## src/rtl/seg7_time_display.sv

```systemverilog
`default_nettype none
// ============================================================================
// Module  : seg7_time_display
// Brief   : Four-digit multiplexed 7-segment driver for a clock display.
//           Shows HH.MM or MM.SS, blinks the field being edited, and inserts
//           an all-dark interval at the start of every digit slot to stop
//           ghosting between neighbouring digits.
// Revision: 1.0 - initial release
// ============================================================================
module seg7_time_display #(
  parameter int SCAN_DIV  = 100_000,
  parameter int BLANK_CYC = 1_000,
  parameter int BLINK_DIV = 50_000_000
) (
  input  logic       clk,
  input  logic       rst_n,
  input  logic [3:0] s1,
  input  logic [3:0] s2,
  input  logic [3:0] m1,
  input  logic [3:0] m2,
  input  logic [3:0] h1,
  input  logic [3:0] h2,
  input  logic       pos,
  input  logic       edit_en,
  input  logic       page,
  output logic [3:0] an,
  output logic [6:0] seg,
  output logic       dp
);

  localparam int c_SCAN_W  = (SCAN_DIV  > 1) ? $clog2(SCAN_DIV)  : 1;
  localparam int c_BLINK_W = (BLINK_DIV > 1) ? $clog2(BLINK_DIV) : 1;

  localparam logic [c_SCAN_W-1:0]  c_SCAN_LAST  = c_SCAN_W'(SCAN_DIV - 1);
  localparam logic [c_BLINK_W-1:0] c_BLINK_LAST = c_BLINK_W'(BLINK_DIV - 1);
  // One extra bit so the comparison stays meaningful if BLANK_CYC is near 2^W.
  localparam logic [c_SCAN_W:0]    c_BLANK      = (c_SCAN_W + 1)'(BLANK_CYC);

  logic [c_SCAN_W-1:0]  r_scan_cnt;
  logic [c_BLINK_W-1:0] r_blink_cnt;
  logic [1:0]           r_digit_idx;
  logic                 r_blink_phase;

  logic [3:0] w_digit;
  logic [6:0] w_seg_dec;
  logic       w_in_blank;
  logic       w_sel_field;
  logic       w_slot_dark;
  logic [3:0] w_an_next;
  logic       w_dp_next;

  // Slot timer and digit index: index advances once per full slot.
  always_ff @(posedge clk or negedge rst_n) begin
    if (!rst_n) begin
      r_scan_cnt  <= '0;
      r_digit_idx <= 2'd0;
    end else if (r_scan_cnt == c_SCAN_LAST) begin
      r_scan_cnt  <= '0;
      r_digit_idx <= r_digit_idx + 2'd1;
    end else begin
      r_scan_cnt  <= r_scan_cnt + 1'b1;
    end
  end

  // Blink timer: phase flips every BLINK_DIV cycles.
  always_ff @(posedge clk or negedge rst_n) begin
    if (!rst_n) begin
      r_blink_cnt   <= '0;
      r_blink_phase <= 1'b0;
    end else if (r_blink_cnt == c_BLINK_LAST) begin
      r_blink_cnt   <= '0;
      r_blink_phase <= ~r_blink_phase;
    end else begin
      r_blink_cnt   <= r_blink_cnt + 1'b1;
    end
  end

  // Pick the BCD digit for the current slot according to the page.
  always_comb begin
    w_digit = 4'd0;
    case (r_digit_idx)
      2'd3:    w_digit = page ? m2 : h2;
      2'd2:    w_digit = page ? m1 : h1;
      2'd1:    w_digit = page ? s2 : m2;
      default: w_digit = page ? s1 : m1;
    endcase
  end

  // BCD to active-low {g,f,e,d,c,b,a}; non-BCD codes show a dash.
  always_comb begin
    w_seg_dec = 7'h3F;
    case (w_digit)
      4'd0:    w_seg_dec = 7'h40;
      4'd1:    w_seg_dec = 7'h79;
      4'd2:    w_seg_dec = 7'h24;
      4'd3:    w_seg_dec = 7'h30;
      4'd4:    w_seg_dec = 7'h19;
      4'd5:    w_seg_dec = 7'h12;
      4'd6:    w_seg_dec = 7'h02;
      4'd7:    w_seg_dec = 7'h78;
      4'd8:    w_seg_dec = 7'h00;
      4'd9:    w_seg_dec = 7'h10;
      default: w_seg_dec = 7'h3F;
    endcase
  end

  // Anode/dp selection: anti-ghost interval, edit blinking, colon-like dp.
  always_comb begin
    w_in_blank  = ({1'b0, r_scan_cnt} < c_BLANK);
    // Hours live in the upper pair on page 0 only; minutes are the lower
    // pair on page 0 and the upper pair on page 1.
    if (pos) begin
      w_sel_field = ~page & r_digit_idx[1];
    end else begin
      w_sel_field = page ? r_digit_idx[1] : ~r_digit_idx[1];
    end
    w_slot_dark = w_in_blank | (edit_en & r_blink_phase & w_sel_field);
    w_an_next   = w_slot_dark ? 4'b1111 : ~(4'b0001 << r_digit_idx);
    w_dp_next   = ~((r_digit_idx == 2'd2) & ~r_blink_phase & ~w_slot_dark);
  end

  // Registered display outputs, one cycle behind the counters.
  always_ff @(posedge clk or negedge rst_n) begin
    if (!rst_n) begin
      an  <= 4'b1111;
      seg <= 7'b1111111;
      dp  <= 1'b1;
    end else begin
      an  <= w_an_next;
      seg <= w_seg_dec;
      dp  <= w_dp_next;
    end
  end

endmodule
`default_nettype wire

```

## config.mk

```make
export PLATFORM = ihp-sg13g2
export DESIGN_NAME = seg7_time_display
export DESIGN_NICKNAME = d
export VERILOG_FILES = /design/src/rtl/seg7_time_display.sv
export SDC_FILE = /design/constraint.sdc
export NUM_CORES = 1
export LEC_CHECK = 0
export BUFFER_PORTS_ARGS = -buffer_cell sg13g2_buf_4
export CAP_MARGIN = 0
export CELL_PAD_IN_SITES_DETAIL_PLACEMENT = 2
export CELL_PAD_IN_SITES_GLOBAL_PLACEMENT = 2
export CORE_MARGIN = 24
export CORE_UTILIZATION = 30
export CTS_BUF_LIST = sg13g2_buf_8
export DETAILED_ROUTE_END_ITERATION = 8
export GPL_TIMING_DRIVEN = 0
export PLACE_DENSITY_LB_ADDON = 0.1
export SETUP_SLACK_MARGIN = 0.15
export SYNTH_ARGS = -nofsm -noshare
export SYNTH_HDL_FRONTEND = slang
export SYNTH_SLANG_ARGS = --single-unit
```

## constraint.sdc

```tcl
create_clock -name clk -period 2.45 [get_ports clk]
set_input_delay 0.49 -clock clk [delete_from_list [all_inputs] [get_ports clk]]
set_output_delay 0.49 -clock clk [all_outputs]
set_load 0.03 [all_outputs]
```

# After elaboration in Yosys (flattened, before gate mapping)
# Memory sizes are Yosys's and may differ from the RTL's. A register that Yosys moved wholly into a read port is not among the register bits.
# Cells that the tools add are included.
dict set report classes {
  add_sub_neg 3
  order_cmp 1
  eq_ne 5
  shift 1
  muxes 10
  bitwise_logic 12
  reduce_logical 1
}
# op count
set ops {}
lappend ops {{adder 26 x 1 -> 26 bit (second input constant)} 1}
lappend ops {{== test 26 bit (second input constant)} 1}
lappend ops {{two-way mux 26 bit} 1}
lappend ops {{two-way mux 4 bit} 5}
lappend ops {{adder 17 x 1 -> 17 bit (second input constant)} 1}
lappend ops {{== test 17 bit (second input constant)} 1}
lappend ops {{< comparator 17 x 10 -> 1 bit (second input constant)} 1}
lappend ops {{two-way mux 17 bit} 1}
lappend ops {{one-hot mux 4 bit (3 select lines)} 1}
lappend ops {{AND 1 bit} 5}
lappend ops {{inverter 1 bit} 5}
lappend ops {{== test 2 bit (second input constant)} 2}
lappend ops {{inverter 4 bit} 1}
lappend ops {{<< shifter 1 x 2 -> 4 bit (first input constant)} 1}
lappend ops {{adder 2 x 1 -> 2 bit (second input constant)} 1}
lappend ops {{== test 2 x 1 -> 1 bit (second input constant)} 1}
lappend ops {{two-way mux 1 bit} 2}
lappend ops {{logical NOT 1 bit} 1}
lappend ops {{bitwise OR 1 bit} 1}
dict set report word_totals {
  register_bits 51
  romBits 112
  in_bits 29
  output_inout_bits 12
  wordCells 40
  n_memories 1
}
# name depth word_bits rd rd_ports_with_merged_regs wr line
set mem_list {}
lappend mem_list {{(no name shown)} 16 7 1 1 0 92} ;# case (w_digit)

# Logic depth before layout (Yosys ltp)
# Gate-level depths: netlist of run 1.
dict set report logic_depth {
  word_depth 8
  depth_mapped 7
  depth_no_buf 5
}

# Worst setup path before layout of run 1
# No wires, ideal clock.
dict set report synth_timing {
  path_kind {input to register}
  from {in page}
  to {reg seg[3]}
  setup_ps 128
  t_arrival_ps 1304
  required_time_ps 2322
  slack_ps 1019
  cell_stages 7
  cell_sequence {buf_8 -> buf_8 -> mux2_1 -> mux4_1 -> nand2b_1 -> nor2_1 -> nor4_2}
}
dict set report synth_via {
  elab_chain_len 2
  elab_cells_between_ends 5
  cone_classes {5 x mux}
}
# item line
set synth_lines {}
lappend synth_lines {{start: declaration} 25} ;# input logic page,
lappend synth_lines {{two-way mux 4 bit, on equally long branches} n/a}
lappend synth_lines {{one-hot mux 4 bit (3 select lines) (*)} 81} ;# case (r_digit_idx)
lappend synth_lines {{end: declaration} 27} ;# output logic [6:0] seg,
# Every way passes the cells marked *; elsewhere a longest branch is shown, timed or not.
# A chain may end at the register's enable or synchronous reset.

# Worst setup path in the final report of run 1
# Same ends and word-level chain as after synthesis.

==> results of run 1 <==
## how the worst max path moves through the flow
stage	startpoint	end	slack, ns	cells after the start
floorplan	page	seg[3]	1.02	7
global placement	page	seg[3]	0.91	7
detailed placement	page	seg[3]	0.46	9
CTS	page	seg[3]	0.70	9
global route	page	seg[3]	0.58	9
finish	page	seg[3]	0.70	9
## critical path, stage by stage
cell and delay (ns):
buf_8 0.05, buf_1 0.19, buf_8 0.13, buf_1 0.19, mux2_1 0.21, mux4_1 0.25, inv_1 0.10, nor2_1 0.09
nor4_2 0.11
## stage by stage
stage,worst slack [ns],util,std cells,total power [µW]
5_1_grt,0.5776,0.3753,349,2274
2_1_floorplan,1.019,-,272,1351
6_report,0.7002,0.3753,349,2192
4_1_cts,0.6990,0.3753,349,2222
3_3_place_gp,0.9072,0.3435,311,1411
3_5_place_dp,0.4576,0.3499,326,1416
## layer usage
metal   global-route usage  wire length, µm  vias up
Metal1                   -                -     1129
Metal2              0.1120             5968      868
Metal3             0.06606             3934        2
Metal4                   0                5        0
Metal5                   0                0        -
## final cells by class
class,count,area share
multi-input cells,188,0.3509
flip-flops and latches,58,0.4446
repair buffers,54,0.1056
clock inverters,6,0.005111
clock buffers,17,0.06275
plain buffers,8,0.01533
inverters,18,0.01562
## registers in the layout, summed over array words and instances, names as in the netlist
name           count
seg                7
r_digit_idx        2
r_scan_cnt        17
r_blink_phase      1
an                 4
dp                 1
r_blink_cnt       26
## cells in the final DEF, fill, tap and decap left out, types with 2 or more instances in the layout
| cell | instances |
|---|---|
| buf_1 | 17 |
| buf_8 | 19 |
| nor3_1 | 4 |
| nand3_1 | 15 |
| nor4_1 | 5 |
| and3_1 | 2 |
| xnor2_1 | 21 |
| nor4_2 | 2 |
| xor2_1 | 22 |
| buf_4 | 39 |
| inv_1 | 23 |
| and2_1 | 6 |
| mux4_1 | 4 |
| and4_1 | 6 |
| buf_2 | 4 |
| or3_1 | 2 |
| nand4_1 | 11 |
| dfrbpq_1 | 58 |
| nor2_1 | 31 |
| mux2_1 | 16 |
| a21oi_1 | 3 |
| nand2_1 | 17 |
| o21ai_1 | 6 |
| nand3b_1 | 3 |
| nand2b_1 | 7 |
## cell families after synthesis
kind of cell	Yosys count
buffers and inverters	26
AOI/OAI and AO/OA	11
and+or+nand+nor	114
muxes	20
DFF	58
xor gates and xnor gates	43
## power breakdown
| part | switching (µW) | internal, µW |
|---|---|---|
| logic | 55.0 | 63.1 |
| clock network | 279 | 510 |
| registers | 2.02 | 1280 |
| total | 336 | 1860 |
==> flow_summary_export.csv, run 1 <==
group,metric,value,unit
global_route,grt_pass1_wl,15740,µm
routing,avgViaCountPerCell,5.728,
worst_setup_path,critPathRequiredTime,2.53,ns
timing,slew_viol_final,0,
yosys,synth.distinct_cells,30,
global_route,grt_pass1_vias,2348,
yosys,synth_fp_nets,301,
hold_path,holdCritStartpoint,"r_blink_cnt[3]",
yosys,synth_top_area_frac,0.5380,
die,io_pins,41,
finish,ff_latch_area,2841,µm²
yosys,synth_mux_area_frac,0.08382,
yosys,synthFlopType,"dfrbpq_1",
cts,cts_max_path_buffers,2,
die,core_area,17030,µm²
yosys,netlist_area,5282,µm²
routing,first_pass_iters,3,
power,powerDensity,343.1,nW/µm²
cts,ctsHoldBuffers,0,
status,outcome,"finished with violations",
worst_setup_path,arrival,1.83,ns
yosys,synth_xor_area_frac,0.1182,
cts,clk_pin_slew,0.03,ns
die,taps,0,
timing,setup_viol,0,
routing,drt_wl_total,9908,µm
yosys,synth-seq-cells,58,
timing,fmax,571.5,MHz
timing,hold-worst-slack,0.2799,ns
routing,wire_per_inst,28.39,µm
worst_setup_path,reg2reg_from,"r_blink_cnt[1]",
die,rows,34,
cts,clk_latency,0.22,ns
finish,drive_above_1_share,0.1920,
hold_path,min_to,"r_blink_cnt[3]",
placed_design,placed_cell_area,5957,µm²
power,p_leak,0.6924,µW
finish,diodes,0,
worst_setup_path,path_max_fanout,8,
yosys,yosys.area_share.simple,0.2023,
timing,period_needed,1.750,ns
status,violations,"fanout limit",
yosys,ys_warn_count,1,
cts,cts.sinks,58,
finish,fin_area,6390,µm²
die,start_util,0.3102,
cts,post-cts-setup-buffer-count,0,
finish,multi_input_area,2243,µm²
yosys,synth.avg_cell_area,19.42,µm²
worst_setup_path,worstSetupEndpointType,"flop",
routing,vias,1999,
global_route,grt_max_degree,17,
die,dieArea,32650,µm²
worst_setup_path,reg2reg_to,"r_blink_cnt[21]",
run,cap_violations,0,
timing,drv_fanout,1,
placed_design,globalplace.congestion,0.4863,
hold_path,hold_depth,1,
cts,cts_tree,"done",
yosys,synth_cells,272,
worst_setup_path,critPathKind,"input port to flop",
placed_design,portBuffers,39,
routing,drtIter0Drc,71,
cts,htreeDepth,4,
yosys,synth_common_cells,"dfrbpq_1 (58), nor2_1 (31), xor2_1 (22)",
yosys,synth_comb_area_leader,"simple AND/OR/NAND/NOR gates",
worst_setup_path,cp-start-kind,"input port",
cts,cts-root-buf,"buf_8",
finish,finalNetCount,374,
yosys,synth.most_common_cell,"dfrbpq_1",
finish,fill_cells,1124,
placed_design,dp_hpwl,7797,µm
timing,finalCritPeriodShare,0.7142,
yosys,ys_top_cells_by_area,"dfrbpq_1 (54%), xor2_1 (6.0%), xnor2_1 (5.8%)",
yosys,synth_compound_area_frac,0.02026,
global_route,antenna_found_initial,0,
timing,slew_headroom,0.8341,
yosys,synth_top_area_cell,"dfrbpq_1",
finish,syn_to_final_growth,20.99,%
die,die_x,180.7,µm
timing,finalHoldViolations,0,
power,irDropWorstVdd,0.008896,V
worst_setup_path,worstRegToRegCells,8,
worst_setup_path,reg2reg_slack,1.04,ns
global_route,grt.overflow.total,0,
hold_path,hold_path_class,"flop to flop",
die,die_h,180.7,µm
timing,tightest_slew,0.4160,ns
timing,finalSetupTns,0,ns
timing,clock_skew,0.004261,ns
yosys,yosysSeqAreaShare,0.5380,
cts,numCtsBuffers,17,
global_route,grt_usage,0.04323,
routing,drcViolationCount,0,
routing,drtAntennaViolNets,0,
cts,cts_resized,0,
timing,rsz0062_at_grt,"false",
No activity file was read; power rests on OpenSTA's default activity.
==> run 2, diff against run 1 <==
Settings changed: ABC_AREA set to 1.
Clock period 2.45 ns to 1.65 ns, I/O delays scaled along.
==> run 2 against run 1 <==
Net effect:
- the run ends with fanout limit, setup timing unresolved
- cell area rose by 16%
- routed wire length increased by 33%
- flip-flop and latch count stayed put
- final cell count up 42%
- core utilization is 6.6 points higher
- non-clock buffer count rose by 91
- critical path depth up 8
- clock skew barely moved
- critical endpoint is now r_blink_cnt[11]
==> flow_summary_export.csv, run 2 <==
group,metric,value,unit
yosys,yosysSeqAreaShare,0.5509,
status,violations,"fanout limit, setup timing",
timing,clock_skew,0.004393,ns
finish,ff_latch_area,2850,µm²
timing,tightest_slew,0.2924,ns
die,taps,0,
cts,cts_tree,"done",
cts,numCtsBuffers,17,
cts,clk_pin_slew,0.03,ns
die,core_area,16840,µm²
status,outcome,"finished with violations",
timing,finalCritPeriodShare,1.144,
finish,drive_above_1_share,0.2949,
finish,multi_input_area,2195,µm²
finish,syn_to_final_growth,44.00,%
cts,htreeDepth,4,
power,p_leak,0.6268,µW
routing,routed-wl-metal4,78,µm
worst_setup_path,worstSetupEndpointType,"flop",
timing,layout_setup_ws,-0.2374,ns
yosys,synth_common_cells,"dfrbpq_1 (58), inv_1 (56), nor2_1 (37)",
routing,first_pass_iters,4,
worst_setup_path,cp-endpoint,"r_blink_cnt[11]",
timing,rsz0062_at_grt,"true",
routing,drtIter0Drc,118,
cts,cts_max_path_buffers,2,
finish,diodes,0,
routing,drt_wl_total,13150,µm
worst_setup_path,path_max_fanout,4,
die,die_h,179.1,µm
routing,avgViaCountPerCell,5.327,
finish,final_util,0.4411,
finish,largest_register,"r_blink_cnt",
yosys,netlist_area,5158,µm²
worst_setup_path,critPathKind,"flop to flop",
global_route,grt_max_degree,17,
yosys,synth.most_common_cell,"dfrbpq_1",
timing,drv_fanout,1,
worst_setup_path,cp-startpoint,"r_blink_cnt[1]",
worst_setup_path,reg2reg_to,"r_blink_cnt[11]",
yosys,synthFlopType,"dfrbpq_1",
placed_design,globalplace.congestion,0.5012,
routing,drcViolationCount,0,
timing,fmax,529.8,MHz
cts,cts-root-buf,"buf_8",
yosys,synth.avg_cell_area,16.02,µm²
routing,routed-wl-metal3,5130,µm
die,rows,34,
timing,slew_viol_final,0,
placed_design,dp_hpwl,7942,µm
worst_setup_path,cp-start-kind,"flop",
global_route,antenna_found_initial,0,
finish,fin_area,7428,µm²
die,io_pins,41,
worst_setup_path,arrival,1.99,ns
global_route,grt_usage,0.05238,
timing,finalHoldViolations,0,
timing,setup_viol,22,
yosys,synth-seq-cells,58,
timing,hold-worst-slack,0.2822,ns
worst_setup_path,worstRegToRegCells,17,
routing,drtAntennaViolNets,0,
finish,fill_cells,1115,
yosys,synth_top_area_frac,0.5509,
worst_setup_path,critPathRequiredTime,1.75,ns
cts,ctsHoldBuffers,0,
worst_setup_path,reg2reg_slack,-0.24,ns
timing,finalSetupTns,-3.474,ns
finish,finalNetCount,520,
yosys,synth.distinct_cells,25,
routing,wire_per_inst,26.56,µm
routing,vias,2637,
run,cap_violations,0,
hold_path,hold_path_class,"flop to flop",
timing,period_needed,1.887,ns
placed_design,portBuffers,40,
power,fin_total_pwr,3275,µW
worst_setup_path,reg2reg_from,"r_blink_cnt[1]",
global_route,grt.overflow.total,0,
yosys,synth_top_area_cell,"dfrbpq_1",
power,powerDensity,440.9,nW/µm²
finish,largest_reg_flops,26,
die,dieArea,32090,µm²
die,start_util,0.3063,
yosys,synth_cells,322,
timing,slew_headroom,0.8834,
power,irDropWorstVdd,0.01263,V
yosys,ys_warn_count,1,
die,die_x,179.1,µm
routing,drt-metal2-wl,7941,µm
finish,mostFrequentLayoutCell,"buf_1",
yosys,ys_top_cells_by_area,"dfrbpq_1 (55%), inv_1 (5.9%), nor2_1 (5.2%)",
global_route,grt_pass1_vias,2828,
yosys,synth_fp_nets,351,
placed_design,placed_cell_area,5868,µm²
finish,top_regs,"r_blink_cnt (26), r_scan_cnt (17), seg (7)",
finish,layout_common_cells,"buf_1 (86), inv_1 (58), dfrbpq_1 (53)",
cts,cts.sinks,58,
global_route,grt_pass1_wl,18400,µm
cts,clk_latency,0.22,ns
run 2: cell types whose count changed after synthesis, moves of 6 or more:
cell / previous run / this run
inv_1: 17 / 56
nor3_1: 4 / 26
a21oi_1: 3 / 18
xor2_1: 22 / 8
nand2_1: 17 / 30
mux2_1: 16 / 4
nand4_1: 11 / 3
nor2b_1: 0 / 8
a22oi_1: 1 / 8
and4_1: 6 / 0
nor2_1: 31 / 37
nor3_2: 0 / 6
xnor2_1: 21 / 15
run 2: worst min-delay path by stage:
stage	startpoint	to	cells past startpoint
finish	r_scan_cnt[4]	r_scan_cnt[4]	1
global route	r_blink_cnt[1]	r_blink_cnt[1]	1
CTS	r_scan_cnt[0]	r_scan_cnt[0]	1
detailed placement	r_scan_cnt[0]	r_scan_cnt[0]	1
global placement	r_blink_cnt[0]	r_blink_cnt[0]	1
floorplan	r_blink_cnt[0]	r_blink_cnt[0]	1
run 2: layout make-up:
cell class / count / share of cell area
plain buffers: 3 / 0.003175
inverters: 57 / 0.04299
clock inverters: 6 / 0.004397
multi-input cells: 204 / 0.2956
clock buffers: 17 / 0.05398
flip-flops and latches: 58 / 0.3837
repair buffers: 150 / 0.2162
run 2: logic make-up (layout without fill, tap and decap cells):
| logic type | after synthesis | after routing | share of synthesized area |
|---|---|---|---|
| AOI/OAI and AO/OA | 33 | 33 | 0.06080 |
| xor gates and xnor gates | 23 | 23 | 0.06472 |
| buffers and inverters | 60 | 233 | 0.06472 |
| DFF | 58 | 58 | 0.5509 |
| muxes | 4 | 4 | 0.01407 |
| and+or+nand+nor | 144 | 144 | 0.2448 |
run 2: power by group:
part / total, µW / internal, µW / switching (µW)
combinational: 169 / 79.0 / 89.5
clock: 1190 / 758 / 435
sequential: 1910 / 1910 / 3.76
total: 3280 / 2750 / 528
run 2: repair_timing:
action,4_1_cts,5_1_grt
pin swaps,19,30
setup buffers,56,42
gates resized for setup,25,53
endpoints found under the hold margin,0,0
setup endpoints to repair,19,31
run 2: per-stage QoR:
stage / cells / setup WS [ns]
final: 495 / -0.2374
after global routing: 495 / -0.3176
after CTS: 453 / -0.06090
after detailed placement: 374 / -0.6666
after global placement: 362 / -0.6302
after floorplan: 322 / -0.1640
run 2: per-layer routing:
metal	share of wire	GRT usage	vias to the layer above
Metal1	-	-	1425
Metal2	0.60	0.1368	1192
Metal3	0.39	0.07937	20
Metal4	0.0059	0	0
Metal5	0	0	-
run 2: critical path, stage by stage, from the launching register on:
cell and delay [ns]:
dfrbpq_2 0.19, nand2_2 0.08, nor3_2 0.10, buf_1 0.10
nand4_1 0.18, nor3_2 0.14, buf_1 0.10, buf_1 0.07
buf_1 0.07, buf_1 0.07, buf_1 0.07, buf_1 0.06
buf_1 0.06, buf_1 0.07, buf_2 0.08, buf_8 0.07
nand3_1 0.12, xnor2_1 0.13
==> run 3, diff against run 2 <==
Settings changed: CORE_ASPECT_RATIO set to 1.1, GPL_TIMING_DRIVEN 0 to unset.
==> run 3 against run 2 <==
Net effect:
- the flow finishes with violations (fanout limit)
- first-iteration DRC count fell by 16%
- largest cell class unchanged
- critical endpoint is now r_blink_cnt[23]
- critical path type unchanged
- final cell count down 9.1%
- global-route usage fell by 0.36 points
- flip-flop and latch count unchanged
- combinational power about the same
==> flow_summary_export.csv, run 3 (synthesized netlist as in run 2, its figures left out) <==
group,metric,value,unit
worst_setup_path,critPathKind,"flop to flop",
worst_setup_path,reg2reg_to,"r_blink_cnt[23]",
cts,cts-root-buf,"buf_8",
die,rows,35,
worst_setup_path,crit_family,"simple AND/OR/NAND/NOR gates",
worst_setup_path,critPathRequiredTime,1.74,ns
routing,drt_wl_total,11090,µm
routing,vias,2452,
global_route,antenna_found_initial,0,
run,cap_violations,0,
routing,drtAntennaViolNets,0,
worst_setup_path,cp-endpoint,"r_blink_cnt[23]",
cts,clk_pin_slew,0.03,ns
finish,top_regs,"r_blink_cnt (26), r_scan_cnt (17), seg (7)",
finish,ff_latch_area,2852,µm²
die,die_x,173.0,µm
timing,drv_fanout,1,
worst_setup_path,cpMaxStageDelayCell,"dfrbpq_2",
timing,fmax,638.2,MHz
routing,drcViolationCount,0,
worst_setup_path,cpPeakStageDelay,0.19,ns
routing,routed-wl-metal4,102,µm
worst_setup_path,reg2reg_from,"r_blink_cnt[2]",
power,irDropWorstVdd,0.006704,V
worst_setup_path,cp-start-kind,"flop",
worst_setup_path,worstSetupEndpointType,"flop",
worst_setup_path,path_max_fanout,6,
finish,largest_reg_flops,26,
worst_setup_path,cp-startpoint,"r_blink_cnt[2]",
cts,numCtsBuffers,17,
status,outcome,"finished with violations",
timing,finalHoldViolations,0,
global_route,grt_pass1_wl,17680,µm
timing,tightest_slew,0.3369,ns
placed_design,globalplace.congestion,0.5166,
power,fin_total_pwr,3303,µW
cts,cts_tree,"done",
hold_path,hold_path_class,"flop to flop",
placed_design,dp_hpwl,8391,µm
die,core_area,16510,µm²
finish,final_cells,450,
global_route,grt_usage,0.04875,
global_route,grt.overflow.total,0,
worst_setup_path,crit_top_cell,"nor3_2",
finish,diodes,0,
finish,layout_common_cells,"inv_1 (70), dfrbpq_1 (52), buf_1 (49)",
cts,ctsHoldBuffers,0,
hold_path,holdCritStartpoint,"r_scan_cnt[0]",
status,violations,"fanout limit",
timing,layout_setup_ws,0.08298,ns
finish,fill_cells,1101,
worst_setup_path,crit_cells,12,
cts,cts_max_path_buffers,2,
global_route,grt_max_degree,17,
timing,slew_headroom,0.8656,
finish,finalNetCount,466,
cts,clk_latency,0.22,ns
power,powerDensity,483.2,nW/µm²
finish,fin_area,6837,µm²
routing,drt-metal2-wl,6322,µm
die,dieArea,32100,µm²
placed_design,placedCellCount,386,
finish,syn_to_final_growth,32.54,%
worst_setup_path,worstRegToRegCells,12,
cts,htreeDepth,4,
worst_setup_path,cp_num_buf_inv,2,
routing,drtIter0Drc,99,
die,taps,0,
timing,clock_skew,0.004705,ns
finish,final_util,0.4141,
placed_design,portBuffers,40,
finish,mostFrequentLayoutCell,"inv_1",
global_route,grt_pass1_vias,2752,
timing,setup_viol,0,
placed_design,post-place-ws,0.01803,ns
routing,first_pass_iters,4,
die,die_h,185.5,µm
timing,slew_viol_final,0,
die,io_pins,41,
routing,avgViaCountPerCell,5.449,
routing,routed-wl-metal3,4663,µm
cts,cts.sinks,58,
worst_setup_path,path_cells,"inv_2 -> nor3_2 -> nand4_1 -> nor3_2 -> nand4_1 -> nor3_2 -> nand3_1 -> buf_4 -> nor2_2 -> and2_2 -> nor2_2 -> nor3_2",
timing,finalCritPeriodShare,0.9497,
timing,rsz0062_at_grt,"true",
die,start_util,0.3124,
worst_setup_path,arrival,1.66,ns
finish,multi_input_area,2126,µm²
worst_setup_path,reg2reg_slack,0.08,ns
finish,drive_above_1_share,0.2578,
timing,period_needed,1.567,ns
finish,largest_register,"r_blink_cnt",
power,p_leak,0.6328,µW
routing,wire_per_inst,24.64,µm
placed_design,placed_cell_area,5977,µm²
[run 3: layer usage]
metal   share of wire  track usage
Metal4         0.0092            0
Metal5              0            0
Metal3           0.42      0.07625
Metal2           0.57       0.1247
[run 3: worst min-delay path by stage]
stage	slack, ns	to	cells after the start
final	0.28	r_scan_cnt[1]	1
after global placement	0.25	r_blink_cnt[0]	1
after CTS	0.28	r_scan_cnt[4]	1
after global routing	0.29	r_scan_cnt[1]	1
after detailed placement	0.26	r_blink_cnt[0]	1
after floorplan	0.24	r_blink_cnt[0]	1
[run 3: metrics by stage]
| stage | hold slack [ns] | TNS, ns |
|---|---|---|
| floorplan | 0.2445 | -0.7357 |
| global placement | 0.2535 | 0 |
| detailed placement | 0.2592 | 0 |
| CTS | 0.2817 | 0 |
| global route | 0.2877 | -0.06236 |
| finish | 0.2810 | 0 |
[run 3: power breakdown]
part           switching, µW  total, µW  internal [µW]
clock network            447       1220            775
registers               3.09       1910           1910
logic                   87.0        168           80.9
[run 3: repair_timing]
| item | CTS | global route |
|---|---|---|
| setup endpoints to repair | 10 | 17 |
| pin swaps | 5 | 12 |
| setup buffers | 12 | 20 |
| resized for setup | 10 | 25 |
[run 3: layout make-up]
cell class / count / area share
multi-input cells: 204 / 0.3110
clock inverters: 15 / 0.01194
flip-flops and latches: 58 / 0.4172
clock buffers: 17 / 0.05865
repair buffers: 99 / 0.1553
inverters: 57 / 0.04591
